### config.mk
export PLATFORM = asap7
export DESIGN_NAME = barker_burst_gen_flat
export DESIGN_NICKNAME = d
export VERILOG_FILES = /design/src/rtl/barker_pkg.sv /design/src/rtl/barker_burst_gen_if.sv /design/src/rtl/barker_lfsr16.sv /design/src/rtl/barker_burst_gen.sv /design/src/flat_wrapper.sv
export SDC_FILE = /design/constraint.sdc
export NUM_CORES = 1
export LEC_CHECK = 0
export BUFFER_PORTS_ARGS = -buffer_cell BUFx2_ASAP7_75t_R
export CORE_AREA = 1 1 15 15.2
export CORNER = BC
export DETAILED_ROUTE_END_ITERATION = 8
export DIE_AREA = 0 0 16 16.2
export GPL_TIMING_DRIVEN = 1
export PLACE_DENSITY = 0.54
export SYNTH_ARGS = -nofsm -noshare
export SYNTH_HDL_FRONTEND = slang
export SYNTH_HIERARCHICAL = 1
export SYNTH_MINIMUM_KEEP_SIZE = 0
export SYNTH_SLANG_ARGS = --single-unit
### constraint.sdc
# times in ps, capacitances in fF
create_clock -name i_clk -period 520 [get_ports i_clk]
set_input_delay 104 -clock i_clk [delete_from_list [all_inputs] [get_ports i_clk]]
set_output_delay 104 -clock i_clk [all_outputs]
set_load 1 [all_outputs]
### src/rtl/barker_pkg.sv
// rtl/barker_pkg.sv - shared types, LFSR taps and symbol mapping for the Barker burst generator
package barker_pkg;

    typedef enum logic [1:0] {
        S_IDLE = 2'd0,
        S_GEN  = 2'd1,
        S_GAP  = 2'd2
    } gen_state_t;

    // Galois right-shift feedback mask for x^16 + x^14 + x^13 + x^11 + 1
    localparam logic [15:0] LFSR_TAPS = 16'hB400;

    // Raw bit when data_w==1, otherwise two's-complement +ampl / -ampl
    function automatic logic [31:0] chip_to_symbol(input logic chip, input int data_w, input int ampl);
        if (data_w == 1) begin
            return {31'b0, chip};
        end
        return chip ? 32'(ampl) : 32'(-ampl);
    endfunction

endpackage

### src/rtl/barker_burst_gen_if.sv
// rtl/barker_burst_gen_if.sv - stream bundle carrying chips/symbols out of the generator
interface barker_burst_gen_if #(
    parameter int DATA_W = 1
) ();
    logic [DATA_W-1:0] tdata;
    logic              tvalid;
    logic              tready;
    logic              tlast;
    logic              tuser;

    modport master (output tdata, output tvalid, output tlast, output tuser, input tready);
    modport slave  (input tdata, input tvalid, input tlast, input tuser, output tready);
endinterface

### src/rtl/barker_lfsr16.sv
// rtl/barker_lfsr16.sv - 16-bit Galois LFSR with step enable, also used by the correlator noise source
module barker_lfsr16
    import barker_pkg::*;
#(
    parameter logic [15:0] SEED = 16'hACE1
) (
    input  logic        clk,
    input  logic        rst_n,
    input  logic        step,
    output logic [15:0] state
);

    logic [15:0] state_q;
    logic [15:0] state_d;

    // Next state: shift right, fold the feedback mask in when the outgoing bit is 1
    always_comb begin
        state_d = state_q;
        if (step) begin
            state_d = state_q[0] ? ((state_q >> 1) ^ LFSR_TAPS) : (state_q >> 1);
        end
    end

    // State register, reloads the seed on reset
    always_ff @(posedge clk or negedge rst_n) begin
        if (!rst_n) begin
            state_q <= SEED;
        end else begin
            state_q <= state_d;
        end
    end

    assign state = state_q;

endmodule

### src/rtl/barker_burst_gen.sv
// rtl/barker_burst_gen.sv - framed Barker code stream source with gaps, frame count and error injection
module barker_burst_gen
    import barker_pkg::*;
#(
    parameter int          SEQ_LEN   = 11,
    parameter logic [31:0] SEQ       = 32'h0000_0712,
    parameter int          DATA_W    = 1,
    parameter int          AMPL      = 1,
    parameter int          PAUSE_W   = 6,
    parameter logic [15:0] LFSR_SEED = 16'hACE1
) (
    input  logic               i_clk,
    input  logic               i_rst_n,
    input  logic               i_start,
    input  logic               i_stop,
    input  logic [15:0]        i_n_frames,
    input  logic               i_rand_gap,
    input  logic [PAUSE_W-1:0] i_gap_len,
    input  logic               i_flip_en,
    input  logic [4:0]         i_flip_idx,
    barker_burst_gen_if.master m_axis,
    output logic               o_busy,
    output logic [15:0]        o_frame_cnt
);

    localparam logic [4:0]         LAST_IDX = 5'(SEQ_LEN - 1);
    localparam logic [31:0]        SEQ_V    = SEQ;
    localparam logic [PAUSE_W-1:0] GAP_ONE  = PAUSE_W'(1);

    gen_state_t         state_q, state_d;
    logic [4:0]         chip_idx_q, chip_idx_d;
    logic               flip_en_q, flip_en_d;
    logic [4:0]         flip_idx_q, flip_idx_d;
    logic [15:0]        frame_cnt_q, frame_cnt_d;
    logic               stop_pending_q, stop_pending_d;
    logic [PAUSE_W-1:0] gap_cnt_q, gap_cnt_d;
    logic               tvalid_q, tvalid_d;
    logic               tlast_q, tlast_d;
    logic               tuser_q, tuser_d;
    logic [DATA_W-1:0]  tdata_q, tdata_d;
    logic               busy_q, busy_d;

    logic               lfsr_step;
    logic [15:0]        lfsr_state;
    logic               stop_req;
    logic               hs;
    logic [PAUSE_W-1:0] gap_sel;
    logic [4:0]         bit_sel;
    logic               chip_bit;

    barker_lfsr16 #(.SEED(LFSR_SEED)) u_lfsr (
        .clk   (i_clk),
        .rst_n (i_rst_n),
        .step  (lfsr_step),
        .state (lfsr_state)
    );

    // Next-state logic; outputs are derived from the next chip index so they can be registered
    always_comb begin
        state_d        = state_q;
        chip_idx_d     = chip_idx_q;
        flip_en_d      = flip_en_q;
        flip_idx_d     = flip_idx_q;
        frame_cnt_d    = frame_cnt_q;
        gap_cnt_d      = gap_cnt_q;
        lfsr_step      = 1'b0;
        stop_req       = stop_pending_q | i_stop;
        stop_pending_d = stop_req;
        hs             = tvalid_q & m_axis.tready;
        gap_sel        = i_rand_gap ? (PAUSE_W'(lfsr_state) & i_gap_len) : i_gap_len;

        case (state_q)
            S_IDLE: begin
                stop_pending_d = 1'b0;
                if (i_start) begin
                    state_d     = S_GEN;
                    chip_idx_d  = 5'd0;
                    frame_cnt_d = 16'd0;
                    flip_en_d   = i_flip_en;
                    flip_idx_d  = i_flip_idx;
                end
            end
            S_GEN: begin
                if (hs) begin
                    if (chip_idx_q == LAST_IDX) begin
                        frame_cnt_d = frame_cnt_q + 16'd1;
                        lfsr_step   = 1'b1;
                        if (((i_n_frames != 16'd0) && (frame_cnt_q + 16'd1 == i_n_frames)) || stop_req) begin
                            state_d = S_IDLE;
                        end else if (gap_sel == '0) begin
                            chip_idx_d = 5'd0;
                            flip_en_d  = i_flip_en;
                            flip_idx_d = i_flip_idx;
                        end else begin
                            state_d   = S_GAP;
                            gap_cnt_d = gap_sel - GAP_ONE;
                        end
                    end else begin
                        chip_idx_d = chip_idx_q + 5'd1;
                    end
                end
            end
            S_GAP: begin
                if (stop_req) begin
                    state_d = S_IDLE;
                end else if (gap_cnt_q == '0) begin
                    state_d    = S_GEN;
                    chip_idx_d = 5'd0;
                    flip_en_d  = i_flip_en;
                    flip_idx_d = i_flip_idx;
                end else begin
                    gap_cnt_d = gap_cnt_q - GAP_ONE;
                end
            end
            default: begin
                state_d = S_IDLE;
            end
        endcase

        // An out-of-range flip index simply never matches a chip position
        bit_sel  = LAST_IDX - chip_idx_d;
        chip_bit = SEQ_V[bit_sel] ^ (flip_en_d && (chip_idx_d == flip_idx_d));
        tvalid_d = (state_d == S_GEN);
        tlast_d  = tvalid_d && (chip_idx_d == LAST_IDX);
        tuser_d  = tvalid_d && flip_en_d;
        tdata_d  = '0;
        if (tvalid_d) begin
            tdata_d = DATA_W'(chip_to_symbol(chip_bit, DATA_W, AMPL));
        end
        busy_d = (state_d != S_IDLE);
    end

    // FSM and registered stream outputs
    always_ff @(posedge i_clk or negedge i_rst_n) begin
        if (!i_rst_n) begin
            state_q        <= S_IDLE;
            chip_idx_q     <= 5'd0;
            flip_en_q      <= 1'b0;
            flip_idx_q     <= 5'd0;
            frame_cnt_q    <= 16'd0;
            stop_pending_q <= 1'b0;
            gap_cnt_q      <= '0;
            tvalid_q       <= 1'b0;
            tlast_q        <= 1'b0;
            tuser_q        <= 1'b0;
            tdata_q        <= '0;
            busy_q         <= 1'b0;
        end else begin
            state_q        <= state_d;
            chip_idx_q     <= chip_idx_d;
            flip_en_q      <= flip_en_d;
            flip_idx_q     <= flip_idx_d;
            frame_cnt_q    <= frame_cnt_d;
            stop_pending_q <= stop_pending_d;
            gap_cnt_q      <= gap_cnt_d;
            tvalid_q       <= tvalid_d;
            tlast_q        <= tlast_d;
            tuser_q        <= tuser_d;
            tdata_q        <= tdata_d;
            busy_q         <= busy_d;
        end
    end

    assign m_axis.tdata  = tdata_q;
    assign m_axis.tvalid = tvalid_q;
    assign m_axis.tlast  = tlast_q;
    assign m_axis.tuser  = tuser_q;
    assign o_busy        = busy_q;
    assign o_frame_cnt   = frame_cnt_q;

endmodule

### src/flat_wrapper.sv
// flat-port wrapper written by rule: the top's interface ports become plain ports
module barker_burst_gen_flat import barker_pkg::*;
#(
    parameter int          SEQ_LEN   = 11,
    parameter logic [31:0] SEQ       = 32'h0000_0712,
    parameter int          DATA_W    = 1,
    parameter int          AMPL      = 1,
    parameter int          PAUSE_W   = 6,
    parameter logic [15:0] LFSR_SEED = 16'hACE1
)
  (i_clk, i_rst_n, i_start, i_stop, i_n_frames, i_rand_gap, i_gap_len, i_flip_en, i_flip_idx, o_busy, o_frame_cnt, m_axis_tdata, m_axis_tvalid, m_axis_tlast, m_axis_tuser, m_axis_tready);
  barker_burst_gen_if #(.DATA_W(DATA_W)) m_axis_i ();
  input  logic i_clk;
  input  logic i_rst_n;
  input  logic i_start;
  input  logic i_stop;
  input  logic [15:0] i_n_frames;
  input  logic i_rand_gap;
  input  logic [PAUSE_W-1:0] i_gap_len;
  input  logic i_flip_en;
  input  logic [4:0] i_flip_idx;
  output logic o_busy;
  output logic [15:0] o_frame_cnt;
  output wire logic [$bits(m_axis_i.tdata)-1:0] m_axis_tdata;
  output wire logic [$bits(m_axis_i.tvalid)-1:0] m_axis_tvalid;
  output wire logic [$bits(m_axis_i.tlast)-1:0] m_axis_tlast;
  output wire logic [$bits(m_axis_i.tuser)-1:0] m_axis_tuser;
  input wire logic [$bits(m_axis_i.tready)-1:0] m_axis_tready;
  assign m_axis_tdata = m_axis_i.tdata;
  assign m_axis_tvalid = m_axis_i.tvalid;
  assign m_axis_tlast = m_axis_i.tlast;
  assign m_axis_tuser = m_axis_i.tuser;
  assign m_axis_i.tready = m_axis_tready;
  barker_burst_gen #(.SEQ_LEN(SEQ_LEN), .SEQ(SEQ), .DATA_W(DATA_W), .AMPL(AMPL), .PAUSE_W(PAUSE_W), .LFSR_SEED(LFSR_SEED)) u_core (.i_clk(i_clk), .i_rst_n(i_rst_n), .i_start(i_start), .i_stop(i_stop), .i_n_frames(i_n_frames), .i_rand_gap(i_rand_gap), .i_gap_len(i_gap_len), .i_flip_en(i_flip_en), .i_flip_idx(i_flip_idx), .m_axis(m_axis_i), .o_busy(o_busy), .o_frame_cnt(o_frame_cnt));
endmodule
==> key figures <==
Clocking
  – Clk buf depth: 2
  – TritonCTS Buffers: 5
  – Post-cts resize count: 0
  – H-tree level count: 2
  – Root Driver: BUFx4
  – Hold-fix buffers at CTS: 0
  – Clock slew at reported path FFs: 26 ps
  – Worst-Skew Late Latency: 48 ps
  – CTS sink cnt: 56
  – CTS tree: done
  – Post-CTS Setup Inserts: 0

STA
  – Max Slew Vio Count: 0
  – RSZ-0062 raised after global routing: no
  – Share of the clock period used by the worst path: 0.825
  – Max Clk Rate: 2330 MHz
  – Final Worst Setup Slack: 91.2 ps
  – Setup total negative slack: 0 ps
  – # setup viols final: 0
  – Max-Slew Margin vs Limit: 0.357
  – Clk_skew: 3.96 ps
  – Period minus WS final: roughly 430 ps
  – Final Hold Viols: 0
  – Tightest Pin Transition: between 200 and 250 ps

Detailed routing
  – Residual DRC: 0
  – DR vias/cell: just under 7
  – Via count of the routed design: about 5000
  – Antenna viol nets, final: 0
  – Pre-antenna DRT Iters: 4
  – WL/cell: ~2.0 µm
  – Routed WL: 1470 µm
  – 1st-iter DRT viols: about 140

Placement
  – I/O Buffers: 54
  – Placed Cells: between 700 and 800
  – Place WS: 96.8 ps
  – Post-DP HPWL: roughly 1100 µm
  – Final GP Congestion: ~0.58

Finish
  – Area Growth Syn to Fin: 11.1%
  – Cell Count, Final, Fillers Out: 735
  – Ant. Diodes: 0
  – Register area: between 20 and 25 µm²
  – Layout cell share with drive strength beyond 1: 0.300
  – Final nets: 664
  – Area occupied by multi-input gates: roughly 42 µm²
  – # fillers: 1014

Critical path
  – Reg2reg start: u_core/o_frame_cnt[2]
  – Crit path launch: u_core/o_frame_cnt[2]
  – CP delay by family, top: simple AND/OR/NAND/NOR gates
  – CP Cell Sequence: OR4x1, BUFx3, OR5x1, XNOR2x1, OR4x1, NOR3x1, AO21x1, AOI21x1, OR3x1, AO32x1, OR5x1, NAND2x1
  – Crit Path Max Fanout: 14
  – Crit Path Class: flip-flop to flip-flop
  – Startpoint types: flip-flop
  – Worst path required time: roughly 560 ps
  – Worst setup EP type: flip-flop
  – WP data arrival: 465 ps
  – Max incr delay on CP: between 60 and 70 ps
  – CP max stage cell: DFFASRHQNx1
  – Buf+Inv Stages, Crit Path: 1

Global routing
  – GRT overflow: 0
  – Vias in the first global route: approximately 4700
  – Largest net degree at the start of global routing: 57
  – Global-route wire length before repair: 2320 µm
  – Total track usage: 0.0680

Synthesis
  – Top_reg_cell synth: DFFASRHQNx1
  – Synth top cells by count: INVx1 (77), DFFASRHQNx1 (56), AO21x1 (43), NAND2x1 (38), OA21x2 (36)
  – Register bit total from synthesis: between 50 and 60
  – Yosys warns: 34
  – Share of the synthesized area in the top cell type: 0.307
  – Cells after Synth: between 500 and 600
  – Area leader, netlist: DFFASRHQNx1
  – Netlist cell types: 39
  – Synth Area per Inst: 0.127 µm²
  – Synthesized area: between 60 and 70 µm²
  – Count leader, synth: INVx1
  – Seq/Total Area, Yosys: 0.307
  – Synth area leaders: DFFASRHQNx1 (31%), AO21x1 (5.4%), OA21x2 (5.3%)
  – Async SR Flop Fraction: 1.00

Floorplan
  – Starting Density: 0.354
  – Row count: 52
  – Die width: between 15 and 20 µm
  – I/O pins: 55
  – Die ar.: 259 µm²
  – Die Y: 16.2 µm
  – Core area: ~200 µm²

Hold path
  – Worst Hold Class: flip-flop to flip-flop
  – Min-delay src: u_core/gap_cnt_q[3]

Power and ir drop
  – Leakage: between 40 and 50 nW
  – Max VDD drop: between 2 and 3 mV
  – Power Density: roughly 11000 nW/µm²

Outcome
  – Outcome: completed

Run
  – Maxcap violations: 0
-- path summary, 6_finish.rpt --
path / slack [ps] / cells past startpoint / to
max in group asynchronous: 349 / 1 / u_core/u_lfsr/state[7]
setup reg to reg: 91 / 12 / u_core/m_axis.tdata
hold / removal: 44 / 1 / u_core/gap_cnt_q[3]
min in group asynchronous: 94 / 1 / u_core/gap_cnt_q[5]
setup / recovery: 91 / 12 / u_core/m_axis.tdata
hold reg to reg: 44 / 1 / u_core/gap_cnt_q[3]
-- final cells by class --
| cell class | count | area share |
|---|---|---|
| inverter | 77 | 0.0438 |
| sequential | 56 | 0.276 |
| tie | 56 | 0.0319 |
| timing repair buffer | 56 | 0.0535 |
| clock buffer | 5 | 0.00664 |
| multi-input combinational | 378 | 0.542 |
| tap | 104 | 0.0394 |
| clock inverter | 3 | 0.00664 |
-- power by group --
group	switching, W	internal, W
Clock	0.0000614	0.0000284
Sequential	0.0000630	0.000219
Combinational	0.000226	0.000242
Total	0.000350	0.000490
-- per-stage QoR --
step / power (W) / cell area, µm² / util / hold WS [ps]
global route: 0.000872 / 76.9 / 0.393 / 44.9
global placement: 0.000750 / 75.9 / 0.388 / 42.6
floorplan: 0.000699 / 71.6 / - / 40.5
finish: 0.000840 / 76.9 / 0.393 / 43.9
detailed placement: 0.000754 / 75.9 / 0.388 / 42.7
CTS: 0.000843 / 76.9 / 0.393 / 43.7
-- placed cells by master (no fill, tap or decap), types with 2 or more instances in the layout --
master and count:
AND2x2 22, AND3x1 21, AND4x1 4, AND5x1 4, AO21x1 43, AO221x1 3, AO22x1 5, AO31x2 5
AO32x1 5, AOI211x1 11, AOI21x1 9, AOI22x1 3, BUFx2 54, BUFx3 2, BUFx4 5, DFFASRHQNx1 56
INVx1 77, NAND2x1 38, NAND3x1 4, NOR2x1 22, NOR3x1 5, OA211x2 14, OA21x2 36, OA31x2 4
OAI21x1 19, OR2x2 15, OR3x1 25, OR4x1 17, OR5x1 10, TIEHIx1 56, XNOR2x1 4, XNOR2x2 13
XOR2x2 13
-- state kept, by name, indices dropped and copies added, names as in the netlist --
| signal | flops |
|---|---|
| u_core/stop_pending_q | 1 |
| u_core/m_axis.tuser | 1 |
| u_core/flip_en_q | 1 |
| u_core/o_frame_cnt | 16 |
| u_core/u_lfsr/state | 16 |
| u_core/o_busy | 1 |
| u_core/state_q | 1 |
| u_core/flip_idx_q | 5 |
| u_core/m_axis.tlast | 1 |
| u_core/m_axis.tdata | 1 |
| u_core/m_axis.tvalid | 1 |
| u_core/chip_idx_q | 5 |
| u_core/gap_cnt_q | 6 |
-- routing by layer --
metal	up-vias	part of all wire	routed length [µm]	GRT usage
M2	2853	0.41	610	0.155
M1	1990	-	-	-
M4	36	0.060	88	0.0193
M5	0	0.026	38	0.0156
M3	217	0.50	733	0.140
M7	-	0	0	0
M6	0	0	0	0
-- cell families (layout without fill, tap and decap cells) --
kind of cell    count (synthesis)  after routing  synth area share
compound gates                160            160             0.274
xor+xnor                       30             30            0.0703
other cells                     2             56           0.00126
flops                          56             56             0.307
buf+inv                       108            141            0.0899
simple gates                  188            188             0.258
Note: power is estimated with default switching activity, not from simulation.
